--- src/rtl/instr_fetch_unit_if.sv ---
// rtl/instr_fetch_unit_if.sv - fetch-stage bus: imem request/response, decode handshake, redirect and halt
interface instr_fetch_unit_if #(
    parameter int PC_WIDTH = 16
);
    logic                imem_req;
    logic [PC_WIDTH-1:0] imem_addr;
    logic                imem_ready;
    logic [15:0]         imem_rdata;
    logic                instr_valid;
    logic                instr_ack;
    logic [3:0]          opcode;
    logic [3:0]          rs;
    logic [3:0]          rt;
    logic [3:0]          rd;
    logic [11:0]         imm12;
    logic [PC_WIDTH-1:0] pc_out;
    logic                redirect;
    logic [PC_WIDTH-1:0] redirect_pc;
    logic                halt;

    modport master (
        output imem_req, imem_addr,
        input  imem_ready, imem_rdata,
        output instr_valid, opcode, rs, rt, rd, imm12, pc_out,
        input  instr_ack, redirect, redirect_pc, halt
    );

    modport slave (
        input  imem_req, imem_addr,
        output imem_ready, imem_rdata,
        input  instr_valid, opcode, rs, rt, rd, imm12, pc_out,
        output instr_ack, redirect, redirect_pc, halt
    );
endinterface

--- src/rtl/instr_fetch_unit.sv ---
// rtl/instr_fetch_unit.sv - PC/IR fetch stage with local jump resolution; PREFETCH_EN adds a one-entry prefetch buffer
module instr_fetch_unit #(
    parameter int                  PC_WIDTH = 16,
    parameter logic [PC_WIDTH-1:0] RESET_PC = '0
) (
    input  logic              i_clock,
    input  logic              i_reset,
    instr_fetch_unit_if.master bus
);
    typedef enum logic [1:0] {S_REQ, S_HOLD, S_HALTED} state_t;

    state_t              r_state;
    logic [PC_WIDTH-1:0] r_pc;
    logic [PC_WIDTH-1:0] r_pc_out;
    logic [15:0]         r_ir;

    logic                w_is_jump;
    logic [PC_WIDTH-1:0] w_jump_pc;
    logic [PC_WIDTH-1:0] w_pc_inc;

    assign w_is_jump = (r_ir[15:12] == 4'b0000);
    assign w_jump_pc = {r_pc_out[PC_WIDTH-1:12], r_ir[11:0]};
    assign w_pc_inc  = r_pc + PC_WIDTH'(1);

`ifdef PREFETCH_EN
    logic [15:0] r_pbuf;
    logic        r_pbuf_valid;
    logic        w_pf_req;
    logic        w_pf_take;

    // Only one entry, so stop asking once it is full; halt also stops speculative fetches.
    assign w_pf_req  = (r_state == S_HOLD) && !r_pbuf_valid && !bus.halt;
    assign w_pf_take = w_pf_req && bus.imem_ready && !bus.redirect;
    assign bus.imem_req = !i_reset && ((r_state == S_REQ) || w_pf_req);
`else
    assign bus.imem_req = !i_reset && (r_state == S_REQ);
`endif

    assign bus.imem_addr   = r_pc;
    assign bus.instr_valid = (r_state == S_HOLD);
    assign bus.pc_out      = r_pc_out;
    assign bus.opcode      = r_ir[15:12];
    assign bus.rs          = r_ir[11:8];
    assign bus.rt          = r_ir[7:4];
    assign bus.rd          = r_ir[3:0];
    assign bus.imm12       = r_ir[11:0];

    always_ff @(posedge i_clock) begin
        if (i_reset) begin
            r_state  <= S_REQ;
            r_pc     <= RESET_PC;
            r_pc_out <= RESET_PC;
            r_ir     <= '0;
`ifdef PREFETCH_EN
            r_pbuf       <= '0;
            r_pbuf_valid <= 1'b0;
`endif
        end else begin
            case (r_state)
                S_REQ: begin
                    if (bus.redirect) begin
                        r_pc <= bus.redirect_pc;
                    end else if (bus.imem_ready) begin
                        r_ir     <= bus.imem_rdata;
                        r_pc_out <= r_pc;
                        r_pc     <= w_pc_inc;
                        r_state  <= S_HOLD;
                    end
                end
                S_HOLD: begin
`ifdef PREFETCH_EN
                    if (bus.redirect) begin
                        r_pc         <= bus.redirect_pc;
                        r_pbuf_valid <= 1'b0;
                        r_state      <= S_REQ;
                    end else if (bus.instr_ack) begin
                        if (w_is_jump) begin
                            r_pc         <= w_jump_pc;
                            r_pbuf_valid <= 1'b0;
                            r_state      <= bus.halt ? S_HALTED : S_REQ;
                        end else if (bus.halt) begin
                            // Rewind past the discarded prefetched word so it is refetched after halt.
                            if (r_pbuf_valid) r_pc <= r_pc - PC_WIDTH'(1);
                            r_pbuf_valid <= 1'b0;
                            r_state      <= S_HALTED;
                        end else if (r_pbuf_valid) begin
                            r_ir         <= r_pbuf;
                            r_pc_out     <= r_pc - PC_WIDTH'(1);
                            r_pbuf_valid <= 1'b0;
                        end else if (w_pf_take) begin
                            r_ir     <= bus.imem_rdata;
                            r_pc_out <= r_pc;
                            r_pc     <= w_pc_inc;
                        end else begin
                            r_state <= S_REQ;
                        end
                    end else if (w_pf_take) begin
                        r_pbuf       <= bus.imem_rdata;
                        r_pbuf_valid <= 1'b1;
                        r_pc         <= w_pc_inc;
                    end
`else
                    if (bus.redirect) begin
                        r_pc    <= bus.redirect_pc;
                        r_state <= S_REQ;
                    end else if (bus.instr_ack) begin
                        if (w_is_jump) r_pc <= w_jump_pc;
                        r_state <= bus.halt ? S_HALTED : S_REQ;
                    end
`endif
                end
                S_HALTED: begin
                    if (!bus.halt) r_state <= S_REQ;
                end
                default: r_state <= S_REQ;
            endcase
        end
    end
endmodule

--- src/flat_wrapper.sv ---
// flat-port wrapper written by rule: the top's interface ports become plain ports
module instr_fetch_unit_flat 
#(
    parameter int                  PC_WIDTH = 16,
    parameter logic [PC_WIDTH-1:0] RESET_PC = '0
)
  (i_clock, i_reset, bus_imem_req, bus_imem_addr, bus_imem_ready, bus_imem_rdata, bus_instr_valid, bus_opcode, bus_rs, bus_rt, bus_rd, bus_imm12, bus_pc_out, bus_instr_ack, bus_redirect, bus_redirect_pc, bus_halt);
  instr_fetch_unit_if #(.PC_WIDTH(PC_WIDTH)) bus_i ();
  input  logic i_clock;
  input  logic i_reset;
  output wire logic [$bits(bus_i.imem_req)-1:0] bus_imem_req;
  output wire logic [$bits(bus_i.imem_addr)-1:0] bus_imem_addr;
  input wire logic [$bits(bus_i.imem_ready)-1:0] bus_imem_ready;
  input wire logic [$bits(bus_i.imem_rdata)-1:0] bus_imem_rdata;
  output wire logic [$bits(bus_i.instr_valid)-1:0] bus_instr_valid;
  output wire logic [$bits(bus_i.opcode)-1:0] bus_opcode;
  output wire logic [$bits(bus_i.rs)-1:0] bus_rs;
  output wire logic [$bits(bus_i.rt)-1:0] bus_rt;
  output wire logic [$bits(bus_i.rd)-1:0] bus_rd;
  output wire logic [$bits(bus_i.imm12)-1:0] bus_imm12;
  output wire logic [$bits(bus_i.pc_out)-1:0] bus_pc_out;
  input wire logic [$bits(bus_i.instr_ack)-1:0] bus_instr_ack;
  input wire logic [$bits(bus_i.redirect)-1:0] bus_redirect;
  input wire logic [$bits(bus_i.redirect_pc)-1:0] bus_redirect_pc;
  input wire logic [$bits(bus_i.halt)-1:0] bus_halt;
  assign bus_imem_req = bus_i.imem_req;
  assign bus_imem_addr = bus_i.imem_addr;
  assign bus_i.imem_ready = bus_imem_ready;
  assign bus_i.imem_rdata = bus_imem_rdata;
  assign bus_instr_valid = bus_i.instr_valid;
  assign bus_opcode = bus_i.opcode;
  assign bus_rs = bus_i.rs;
  assign bus_rt = bus_i.rt;
  assign bus_rd = bus_i.rd;
  assign bus_imm12 = bus_i.imm12;
  assign bus_pc_out = bus_i.pc_out;
  assign bus_i.instr_ack = bus_instr_ack;
  assign bus_i.redirect = bus_redirect;
  assign bus_i.redirect_pc = bus_redirect_pc;
  assign bus_i.halt = bus_halt;
  instr_fetch_unit #(.PC_WIDTH(PC_WIDTH), .RESET_PC(RESET_PC)) u_core (.i_clock(i_clock), .i_reset(i_reset), .bus(bus_i));
endmodule
--- config.mk ---
export PLATFORM = asap7
export DESIGN_NAME = instr_fetch_unit_flat
export DESIGN_NICKNAME = d
export VERILOG_FILES = /design/src/rtl/instr_fetch_unit_if.sv /design/src/rtl/instr_fetch_unit.sv /design/src/flat_wrapper.sv
export SDC_FILE = /design/constraint.sdc
export NUM_CORES = 1
export LEC_CHECK = 0
export ABC_AREA = 1
export BUFFER_PORTS_ARGS = -buffer_cell BUFx2_ASAP7_75t_R
export CAP_MARGIN = 30
export CORE_MARGIN = 1.5
export CORE_UTILIZATION = 48
export CORNER = BC
export DETAILED_ROUTE_END_ITERATION = 16
export PLACE_DENSITY = 0.78
export SYNTH_ARGS = -nofsm -noshare
export SYNTH_HDL_FRONTEND = slang
export SYNTH_SLANG_ARGS = --single-unit
--- constraint.sdc ---
# times in ps, capacitances in fF
create_clock -name i_clock -period 200 [get_ports i_clock]
set_input_delay 0 -clock i_clock [delete_from_list [all_inputs] [get_ports i_clock]]
set_output_delay 0 -clock i_clock [all_outputs]
set_load 2 [all_outputs]
# Word-level counts from Yosys, hierarchy flattened

Index checks and enable logic that the tools add are counted.

Output and inout bits: 62
Bits of input ports: 38
Word-level logic and storage cells: 35
Flip-flop bits (word level): 50

Bitwise gates (word level): 1
Reduce and logical (&&, ||, !) cells: 8
Multiplexer cells: 13
Add/sub/neg operators: 1
Equal/unequal tests: 8

Operator list:

| operator                                                        | count |
|---|---|
| 16-bit 2-to-1 mux                                               | 5 |
| 16-bit case mux with 2 select lines                             | 1 |
| 16-bit by 1-bit adder with 16-bit output, second input constant | 1 |
| 2-bit 2-to-1 mux                                                | 6 |
| 4-bit AND reduction                                             | 2 |
| 2-bit != test, second input constant                            | 3 |
| 3-bit by 1-bit != test with 1-bit output, second input constant | 2 |
| 2-bit case mux with 3 select lines                              | 1 |
| 4-bit logical NOT                                               | 1 |
| 3-bit != test, second input constant                            | 1 |
| 3-bit AND reduction                                             | 1 |
| 2-bit by 1-bit == test with 1-bit output, second input constant | 1 |
| 2-bit == test, second input constant                            | 1 |
| 2-bit logical NOT                                               | 1 |
| 2-bit nonzero test                                              | 1 |
| 1-bit logical AND                                               | 1 |
| 1-bit logical NOT                                               | 1 |
| 1-bit NOT                                                       | 1 |

# Longest topological paths before layout

Gate-level depths: netlist (run 1).

Word-level depth: 5
Gate-level depth with buffers: 9
Mapped depth without buffers: 8

# Worst setup path before layout (run 1)

No wires, ideal clock.

Path type: register to register
Start point: register u_core.r_state[1]
End point: register u_core.r_pc[10], in the netlist u_core.bus.imem_addr[10]
Slack: -0.3 ps
Arrival: 185.5 ps
Setup time: 14.8 ps
Stages on the path, launching flop included: 10
Data required time: 185.2 ps
Buffers on the path: 1
Period minus slack after synthesis: 200.3 ps
Path through: DFFHQNx1 > INVx4 > NOR2x2 > NAND2x2 > AOI21x1 > NOR2x2 > INVx4 > BUFx12f > NOR2x1 > AOI21x1

Longest elaborated chain between the ends: 3
Elaborated cells between the ends (all ways): 8
Those cells by class: eq/ne (4); mux (1); reduce/logical (3)

Ends and longest elaborated chain:

| what                                                                                                   | RTL line                | source |
|---|---|---|
| start, declared                                                                                        | instr_fetch_unit.sv:12  | `state_t r_state;` |
| start signal, assigned                                                                                 | instr_fetch_unit.sv:108 | `r_state <= bus.halt ? S_HALTED : S_REQ;` |
| 2-bit by 1-bit == test with 1-bit output (*)                                                           | n/a                     |  |
| via bus_instr_valid                                                                                    | flat_wrapper.sv:15      | `output wire logic [$bits(bus_i.instr_valid)-1:0] bus_instr_valid;` |
| 3-bit by 1-bit != test with 1-bit output (no source line) / 2-bit nonzero test (equally long branches) | n/a                     |  |
| 4-bit AND reduction (no source line)                                                                   | n/a                     |  |
| end signal, assigned                                                                                   | instr_fetch_unit.sv:62  | `r_pc <= bus.redirect_pc;` |
| end signal, assigned                                                                                   | instr_fetch_unit.sv:66  | `r_pc <= w_pc_inc;` |
| end signal, assigned                                                                                   | instr_fetch_unit.sv:104 | `r_pc <= bus.redirect_pc;` |
| end, declared                                                                                          | instr_fetch_unit.sv:13  | `logic [PC_WIDTH-1:0] r_pc;` |

The timed path passes the listed nets; every way through them passes the cells marked *.
A chain may end at the register's enable or synchronous reset.

# Worst setup path in the final report (run 1)

Start point: register u_core.r_state[1]
End point: register u_core.r_pc[11], in the netlist u_core.bus.imem_addr[11]

Longest elaborated chain between the ends: 3
Elaborated cells between the ends (all ways): 8
Those cells by class: eq/ne (4); mux (1); reduce/logical (3)

Ends and longest elaborated chain:

| what                                                                                 | RTL line               | source |
|---|---|---|
| 2-bit by 1-bit == test with 1-bit output / 2-bit logical NOT (equally long branches) | instr_fetch_unit.sv:59 | `case (r_state)` |
| 3-bit by 1-bit != test with 1-bit output (no source line) (tied with other cells)    | n/a                    |  |
| 4-bit AND reduction (no source line)                                                 | n/a                    |  |

Parallel ways exist; a longest one is shown, timed or not.

==> results of run 1 <==
## routing by layer
layer | vias up | track usage
M1 | 1497 | -
M2 | 1947 | 0.165
M3 | 230 | 0.175
M4 | 62 | 0.0338
M5 | 0 | 0.0288
M6 | 0 | 0
M7 | - | 0
## flip-flops by register name, summed over array words and instances (netlist names)
| register | count |
|---|---|
| u_core.bus.imem_addr | 16 |
| u_core.r_state | 2 |
| u_core.r_ir | 16 |
| u_core.bus.pc_out | 16 |
## timing repair
| item | in CTS | in global routing |
|---|---|---|
| setup endpoints to repair | 0 | 2 |
| hold endpoints to repair | 34 | 1 |
| setup buffers | 0 | 7 |
| hold buffers | 69 | 1 |
## power by group through the flow
stage	clock, µW	sequential [µW]	combinational (µW)
finish	193	431	325
floorplan	0	444	213
CTS	194	431	317
global route	204	433	339
detailed placement	0	444	287
global placement	0	444	285
## metrics by stage
step	area, µm²	cells
finish	57.7	601
floorplan	42.7	360
global route	57.7	601
CTS	56.9	593
global placement	51.2	516
detailed placement	51.2	516
## Yosys cell counts
cell / count
OR2x2: 1
INVx1: 58
NOR3x1: 3
BUFx4f: 1
XOR2x2: 1
NOR2x2: 2
AND2x2: 6
OA22x2: 1
AOI21x1: 22
NAND2x2: 1
DFFHQNx1: 50
NAND2x1: 28
OR4x1: 1
OAI21x1: 20
AND4x1: 2
INVx4: 2
AOI22x1: 1
BUFx12f: 1
AO21x1: 8
NAND3x1: 4
NOR2x1: 35
AO22x1: 8
OA21x2: 71
BUFx2: 26
XNOR2x2: 1
OAI22x1: 2
AND3x1: 4
## cells in the final DEF (no fill, tap or decap), types with 2 or more instances in the layout
cell type / count
AO22x1: 8
NOR3x1: 3
BUFx4f: 3
OAI21x1: 20
BUFx3: 21
AND4x1: 2
AO21x1: 8
OA21x2: 71
OAI22x1: 2
BUFx2: 174
AOI21x1: 22
DFFHQNx1: 49
INVx4: 2
NAND3x1: 4
BUFx6f: 3
NOR2x2: 2
NOR2x1: 35
AND2x2: 6
INVx1: 58
NAND2x1: 28
AND3x1: 4
## critical path, cell delays in order (launching register included)
cell and delay, ps:
DFFHQNx2 54, INVx4 12, NOR2x2 12, NAND2x2 17
AOI21x1 15, NOR2x2 14, BUFx6f 19, BUFx6f 15
OAI21x1 8, AOI21x1 12
## final timing paths
path	from	end	slack [ps]	cells past startpoint
worst max-delay path	u_core.r_state[1]	u_core.bus.imem_addr[11]	8	9
worst min-delay path	bus_redirect_pc[4]	u_core.bus.imem_addr[4]	1	6
worst max register to register	u_core.r_state[1]	u_core.bus.imem_addr[11]	8	9
worst min register to register	u_core.bus.pc_out[7]	u_core.bus.pc_out[7]	47	2
## final cells by class
type / instances / area, µm² / area share
flip-flops and latches: 50 / 14.6 / 0.253
inverters: 60 / 2.71 / 0.0470
repair buffers: 193 / 14.6 / 0.253
multi-input cells: 222 / 23.1 / 0.401
clock buffers: 8 / 0.714 / 0.0124
well taps: 68 / 1.98 / 0.0343
## cell families after synthesis
family	Yosys count
AO/OA/AOI/OAI	133
AND/OR/NAND/NOR	87
buffers and inverters	88
XOR/XNOR	2
flip-flops	50
==> impl_metrics.json, run 1 <==
{
  "synthCells": 360,
  "period_share": 0.961,
  "critPathLaunchType": "flip-flop",
  "core-area_um2": 86.3,
  "crit_path_max_fanout": 10,
  "routed.top_layer": "M5",
  "synth_top_area_frac": 0.341,
  "cts_tree": "built",
  "worst_slew_pin_slew_ps": 63.6,
  "status": "completed",
  "ant_nets": 0,
  "synthToLayoutAreaGrowth_pct": 35.2,
  "ir_drop_mv": 4.59,
  "postRouteWirelength_um": 1050,
  "setup_viol": 0,
  "leakage_uw": 0.0346,
  "power.density_nw_per_um2": 16400,
  "setup_slack_ps": 7.81,
  "preCtsSetupSlack_ps": 12.0,
  "cts_buffer_depth": 2,
  "netSwitchingPower_uw": 303,
  "relSlewSlack": 0.801,
  "final_hold_viol_count": 0,
  "boundaryPins": 100,
  "synth_comb_area_leader": "compound AO/OA/AOI/OAI gates",
  "critical_path_class": "reg2reg",
  "gp_congestion": 0.540,
  "ys_ff_latch": 50,
  "synth_adder_area_share": 0,
  "m4RoutedLength_um": 114,
  "drt-m2-wl_um": 357,
  "grt_max_degree": 33,
  "drtPass1Iterations": 4,
  "synth_compound_area_frac": 0.339,
  "syn_area_per_cell_um2": 0.119,
  "detailed_place_hpwl_um": 764,
  "worstSkewPairLatency_ps": 43,
  "finalCriticalPeriod_ps": 192,
  "fmax_mhz": 5200,
  "fin_skew_ps": 5.20,
  "grt_pass1_wl_um": 1660,
  "grt.overflow.total": 0,
  "fp-row-count": 34,
  "cp-end-kind": "flip-flop",
  "power.total_uw": 948,
  "antenna_cells": 0,
  "synth_seq_area_share": 0.341,
  "synth_nets": 398,
  "combPwrFrac": 0.343,
  "cts.sinks": 50,
  "fin_util": 0.669,
  "dieWidth_um": 12.4,
  "drtIter0Drc": 69,
  "fill_cells": 440,
  "yosysWarnings": 1,
  "die_y_um": 12.4,
  "p_clk_frac": 0.203,
  "internal_power_uw": 645,
  "drv_slew": 0,
  "clkTransAtPathRegs_ps": 34,
  "grt_pass1_vias": 3674,
  "routed-wl-m3_um": 515,
  "synth-simple-area-share": 0.195,
  "seq_power_share": 0.454,
  "port_buffers": 99,
  "cp.arrival_ps": 224,
  "via_per_inst": 6.22,
  "layout.nets": 570,
  "cp_data_required_time_ps": 232,
  "swShare": 0.319,
  "min_path_type": "in2reg",
  "synth_cell_type_count": 27,
  "avgRoutedWirePerCell_um": 1.74,
  "htree_levels": 2,
  "synthXorXnorAreaFrac": 0.00751,
  "die_area_um2": 155,
  "grt_usage": 0.0829,
  "drive_gt1_frac": 0.540,
  "vias": 3736,
  "drc_errors": 0,
  "cts_buffers": 5,
  "synth_top_cell_by_area": "DFFHQNx1",
  "cts-root-buf": "BUFx2",
  "netlist_area_um2": 42.7,
  "cts_resized": 0,
  "fin_tns_setup_ps": 0,
  "whs_ps": 0.978,
  "start_util": 0.495,
  "synth_area_leaders": "DFFHQNx1 34%, OA21x2 17%, NOR2x1 7.2%, AOI21x1 6.0%, INVx1 5.9%",
  "drv_cap": 0
}
Note: power is estimated with default switching activity, not from simulation.
==> inputs of run 2 (changes only) <==
--- a/config.mk
+++ b/config.mk
@@ -9,7 +9,7 @@
 export BUFFER_PORTS_ARGS = -buffer_cell BUFx2_ASAP7_75t_R
 export CAP_MARGIN = 30
 export CORE_MARGIN = 1.5
-export CORE_UTILIZATION = 48
+export CORE_UTILIZATION = 50
 export CORNER = BC
 export DETAILED_ROUTE_END_ITERATION = 16
 export PLACE_DENSITY = 0.78
==> constraint.sdc (replaced) <==
# times in ps, capacitances in fF
create_clock -name i_clock -period 224 [get_ports i_clock]
set_input_delay 0 -clock i_clock [delete_from_list [all_inputs] [get_ports i_clock]]
set_output_delay 0 -clock i_clock [all_outputs]
set_load 2 [all_outputs]
==> run 2 against run 1 <==
  * First-iteration DRC count fell by 78%
  * Total power fell by 14%
  * Routed wire length fell by 1.3%
  * Via count fell by 2.3%
  * Critical path type unchanged
==> impl_metrics.json, run 2 (same netlist as run 1, synthesis figures left out) <==
{
  "status": "completed",
  "drv_slew": 0,
  "crit_chain": "INVx4, NOR2x2, NAND2x2, OAI21x1, NOR2x2, INVx4, AO21x1, NOR2x1",
  "final_hold_viol_count": 0,
  "cp.arrival_ps": 246,
  "gp_congestion": 0.555,
  "fill_cells": 444,
  "layout.nets": 559,
  "grt_usage": 0.0862,
  "slowest_delay_ps": 55,
  "cts_buffers": 5,
  "port_buffers": 99,
  "ant_nets": 0,
  "crit_path_start": "u_core.r_state[1]",
  "die_y_um": 12.2,
  "final_common_cell": "BUFx2",
  "crit_family": "simple AND/OR/NAND/NOR gates",
  "drtIter0Drc": 15,
  "antenna_cells": 0,
  "path_buf_inv": 2,
  "synthToLayoutAreaGrowth_pct": 32.2,
  "crit_path_max_fanout": 15,
  "cp-end-kind": "flip-flop",
  "dp_cells": 509,
  "power.density_nw_per_um2": 14400,
  "period_share": 0.950,
  "drv_cap": 0,
  "place_area_um2": 50.7,
  "fin_util": 0.690,
  "finalNonFillerCells": 587,
  "drc_errors": 0,
  "worstReg2RegStart": "u_core.r_state[1]",
  "hp-start": "bus_redirect_pc[2]",
  "grt_pass1_wl_um": 1690,
  "finalCriticalPeriod_ps": 213,
  "finalInstanceArea_um2": 56.4,
  "core-area_um2": 81.8,
  "fin_skew_ps": 4.12,
  "rsz0062_at_grt": "no",
  "fmax_mhz": 4700,
  "m4RoutedLength_um": 111,
  "cts.sinks": 50,
  "clkTransAtPathRegs_ps": 32,
  "drive_gt1_frac": 0.528,
  "cts-root-buf": "BUFx2",
  "min_path_type": "in2reg",
  "die_area_um2": 150,
  "cts_buffer_depth": 2,
  "critical_path_class": "reg2reg",
  "grt.overflow.total": 0,
  "grt_pass1_vias": 3617,
  "dieWidth_um": 12.2,
  "via_per_inst": 6.22,
  "final_cell_mix": "172 x BUFx2, 71 x OA21x2, 58 x INVx1, 50 x DFFHQNx1, 35 x NOR2x1",
  "vias": 3651,
  "relSlewSlack": 0.792,
  "drt-m2-wl_um": 376,
  "worst_slew_pin_slew_ps": 66.6,
  "grt_max_degree": 35,
  "fin_tns_setup_ps": 0,
  "setup_viol": 0,
  "drtPass1Iterations": 2,
  "cp_data_required_time_ps": 257,
  "postRouteWirelength_um": 1030,
  "ir_drop_mv": 4.35,
  "detailed_place_hpwl_um": 779,
  "routed-wl-m3_um": 487,
  "htree_levels": 2,
  "cts_tree": "built",
  "worstSkewPairLatency_ps": 42,
  "leakage_uw": 0.0332,
  "boundaryPins": 100,
  "crit_path_top_delay_cell": "DFFHQNx1",
  "avgRoutedWirePerCell_um": 1.76,
  "start_util": 0.522,
  "critPathLaunchType": "flip-flop",
  "fp-row-count": 33
}
-- run 2: report_power, final --
group / switching [µW] / internal, µW / total (µW)
Combinational: 142 / 137 / 279
Clock: 105 / 41.9 / 147
Sequential: 17.2 / 369 / 386
Total: 263 / 548 / 811
-- run 2: tightest hold or removal path, delay by kind of cell --
family / cells / cell delay [ps]
AOI/OAI and AO/OA: 2 / 26
and+or+nand+nor: 1 / 7
buffers and inverters: 2 / 24
-- run 2: layout make-up --
| type | count | area (µm²) | share of cell area |
|---|---|---|---|
| multi-input cells | 222 | 23.1 | 0.410 |
| repair buffers | 182 | 13.6 | 0.241 |
| well taps | 66 | 1.92 | 0.0341 |
| clock buffers | 7 | 0.510 | 0.00904 |
| flip-flops and latches | 50 | 14.6 | 0.258 |
| inverters | 60 | 2.71 | 0.0480 |
-- run 2: path summary, 6_finish.rpt --
check / endpoint / slack (ps) / depth (start not counted)
worst max-delay path: u_core.bus.imem_addr[7] / 11 / 8
worst min-delay path: u_core.bus.imem_addr[2] / 2 / 5
worst max register to register: u_core.bus.imem_addr[7] / 11 / 8
worst min register to register: u_core.bus.pc_out[8] / 47 / 2
-- run 2: metal layers --
metal / part of all wire / GRT usage / vias to the layer above
M7: 0 / 0 / -
M5: 0.057 / 0.0312 / 0
M1: - / - / 1474
M6: 0 / 0 / 0
M4: 0.11 / 0.0340 / 59
M3: 0.47 / 0.174 / 219
M2: 0.36 / 0.180 / 1899
-- run 2: per-stage QoR --
step	hold WS, ps	power, µW	setup slack, ps
2_1_floorplan	13.7	587	23.7
3_3_place_gp	21.9	645	8.55
3_5_place_dp	22.8	648	4.67
4_1_cts	0.861	806	3.23
5_1_grt	0.653	834	1.70
6_report	1.86	811	11.2
-- run 2: repair_timing --
item	4_1_cts	5_1_grt
hold buffers	65	1
endpoints found under the setup margin	0	15
setup buffers	0	5
gates resized for setup	0	0
hold endpoints to repair	34	1
==> inputs of run 3 (changes only) <==
--- a/config.mk
+++ b/config.mk
@@ -8,11 +8,13 @@
 export ABC_AREA = 1
 export BUFFER_PORTS_ARGS = -buffer_cell BUFx2_ASAP7_75t_R
 export CAP_MARGIN = 30
+export CORE_ASPECT_RATIO = 0.8
 export CORE_MARGIN = 1.5
 export CORE_UTILIZATION = 50
 export CORNER = BC
 export DETAILED_ROUTE_END_ITERATION = 16
 export PLACE_DENSITY = 0.78
+export RECOVER_POWER = 100
 export SYNTH_ARGS = -nofsm -noshare
 export SYNTH_HDL_FRONTEND = slang
 export SYNTH_SLANG_ARGS = --single-unit
==> run 3 against run 2 <==
  * Total power increased by 12%
  * Fmax fell by 2.6%
  * Largest cell class unchanged
  * Worst hold slack got worse by 1.0 ps
  * Final area is 1.1% higher
  * Clock power rose by 67%
  * Sequential share of layout area shrank 0.25 points
  * Clock skew grew 1.4 ps
  * Non-clock buffer count grew 3
  * Critical path depth unchanged
  * Highest routed layer unchanged
  * Clock-buffer cell count increased by 1
  * Core utilization fell by 0.73 points
==> impl_metrics.json, run 3 (same netlist as run 1, synthesis figures left out) <==
{
  "cts_buffers": 5,
  "gp_congestion": 0.560,
  "m3_usage": 0.167,
  "crit_family": "simple AND/OR/NAND/NOR gates",
  "dieWidth_um": 13.3,
  "min_path_type": "in2reg",
  "final_common_cell": "BUFx2",
  "drtPass1Iterations": 2,
  "drv_slew": 0,
  "crit_path_top_delay_cell": "DFFHQNx2",
  "slowest_delay_ps": 56,
  "place_area_um2": 50.5,
  "cts_buffer_depth": 2,
  "final_cell_mix": "176 x BUFx2, 71 x OA21x2, 58 x INVx1, 49 x DFFHQNx1, 35 x NOR2x1",
  "avgRoutedWirePerCell_um": 1.82,
  "fmax_mhz": 4580,
  "critPathLaunchType": "flip-flop",
  "drv_cap": 0,
  "ir_drop_mv": 6.88,
  "via_per_inst": 6.33,
  "core-area_um2": 83.5,
  "layout.nets": 562,
  "vias": 3705,
  "drive_gt1_frac": 0.533,
  "detailed_place_hpwl_um": 763,
  "fin_tns_setup_ps": 0,
  "grt_usage": 0.0863,
  "rsz0062_at_grt": "no",
  "drtIter0Drc": 39,
  "hold_depth": 6,
  "cp.arrival_ps": 252,
  "grt_max_degree": 30,
  "boundaryPins": 100,
  "final_hold_viol_count": 0,
  "fin_util": 0.683,
  "period_share": 0.975,
  "die_y_um": 11.3,
  "grt_pass1_wl_um": 1690,
  "drc_errors": 0,
  "crit_path_max_fanout": 15,
  "grt.overflow.total": 0,
  "cts.sinks": 50,
  "finalInstanceArea_um2": 57.0,
  "leakage_uw": 0.0339,
  "path_depth": 8,
  "status": "completed",
  "cp_data_required_time_ps": 258,
  "setup_viol": 0,
  "cts_tree": "built",
  "worstSkewPairLatency_ps": 44,
  "cp-end-kind": "flip-flop",
  "finalCriticalPeriod_ps": 218,
  "die_area_um2": 150,
  "port_buffers": 99,
  "clkTransAtPathRegs_ps": 36,
  "grt_use_m2": 0.192,
  "start_util": 0.511,
  "postRouteWirelength_um": 1060,
  "reg2regPathDepth": 8,
  "path_buf_inv": 2,
  "crit_chain": "INVx4, NOR2x2, NAND2x2, OAI21x1, NOR2x2, INVx4, AO21x1, NOR2x1",
  "grt.busiest_layer": "M2",
  "fp-row-count": 30,
  "worst_slew_pin_slew_ps": 84.6,
  "gr-usage-m4": 0.0359,
  "relSlewSlack": 0.736,
  "fin_skew_ps": 5.50,
  "cts-root-buf": "BUFx2",
  "whs_ps": 0.828,
  "ant_nets": 0,
  "grt_pass1_vias": 3567,
  "antenna_cells": 0,
  "htree_levels": 2,
  "power.density_nw_per_um2": 16000,
  "synthToLayoutAreaGrowth_pct": 33.6,
  "critical_path_class": "reg2reg"
}
-- run 3: cell types whose count changed in the layout (fill, tap and decap cells not counted) --
cell and delta:
BUFx2 +4, DFFHQNx2 +1, BUFx12 +1, BUFx24 +1
BUFx3 -2, BUFx6f -1, BUFx4f +1, DFFHQNx1 -1
-- run 3: layer usage --
| layer | wire length (µm) | vias up |
|---|---|---|
| M3 | 483 | 243 |
| M2 | 408 | 1930 |
| M7 | 0 | - |
| M6 | 0 | 0 |
| M1 | - | 1481 |
| M4 | 126 | 51 |
| M5 | 44 | 0 |
-- run 3: final timing paths --
path	from	endpoint	slack, ps
setup / recovery	u_core.r_state[1]	u_core.bus.imem_addr[2]	6
hold / removal	bus_redirect_pc[5]	u_core.bus.imem_addr[5]	0.8
setup reg to reg	u_core.r_state[1]	u_core.bus.imem_addr[2]	6
hold reg to reg	u_core.bus.pc_out[7]	u_core.bus.pc_out[7]	47
-- run 3: cell type report --
type	instances	area (µm²)
tap	60	1.75
inverter	60	2.71
multi-input combinational	222	23.1
fill	432	26.5
clock buffer	8	1.15
timing repair buffer	185	13.7
sequential	50	14.6
-- run 3: power breakdown --
| part | switching, µW | leakage (µW) | internal [µW] |
|---|---|---|---|
| sequential | 17.6 | 0.00814 | 369 |
| clock | 114 | 0.000989 | 131 |
| combinational | 142 | 0.0248 | 137 |
-- run 3: stage by stage --
step | power (µW) | instances | worst slack [ps]
2_1_floorplan | 587 | 360 | 23.7
3_3_place_gp | 647 | 504 | 12.9
3_5_place_dp | 648 | 504 | 9.25
4_1_cts | 908 | 580 | 5.99
5_1_grt | 935 | 585 | 0.396
6_report | 911 | 585 | 5.53
-- run 3: timing repair --
| action | in CTS | in global routing |
|---|---|---|
| hold endpoints to repair | 34 | 1 |
| resized for setup | 0 | 1 |
| endpoints found under the setup margin | 0 | 13 |
| setup buffers | 0 | 4 |
| hold buffers | 68 | 1 |
-- run 3: worst min-delay path: stages --
cell     delay, ps
BUFx2           10
BUFx2           12
NOR2x1           9
NOR3x1          11
NAND2x1          8
AOI21x1          7
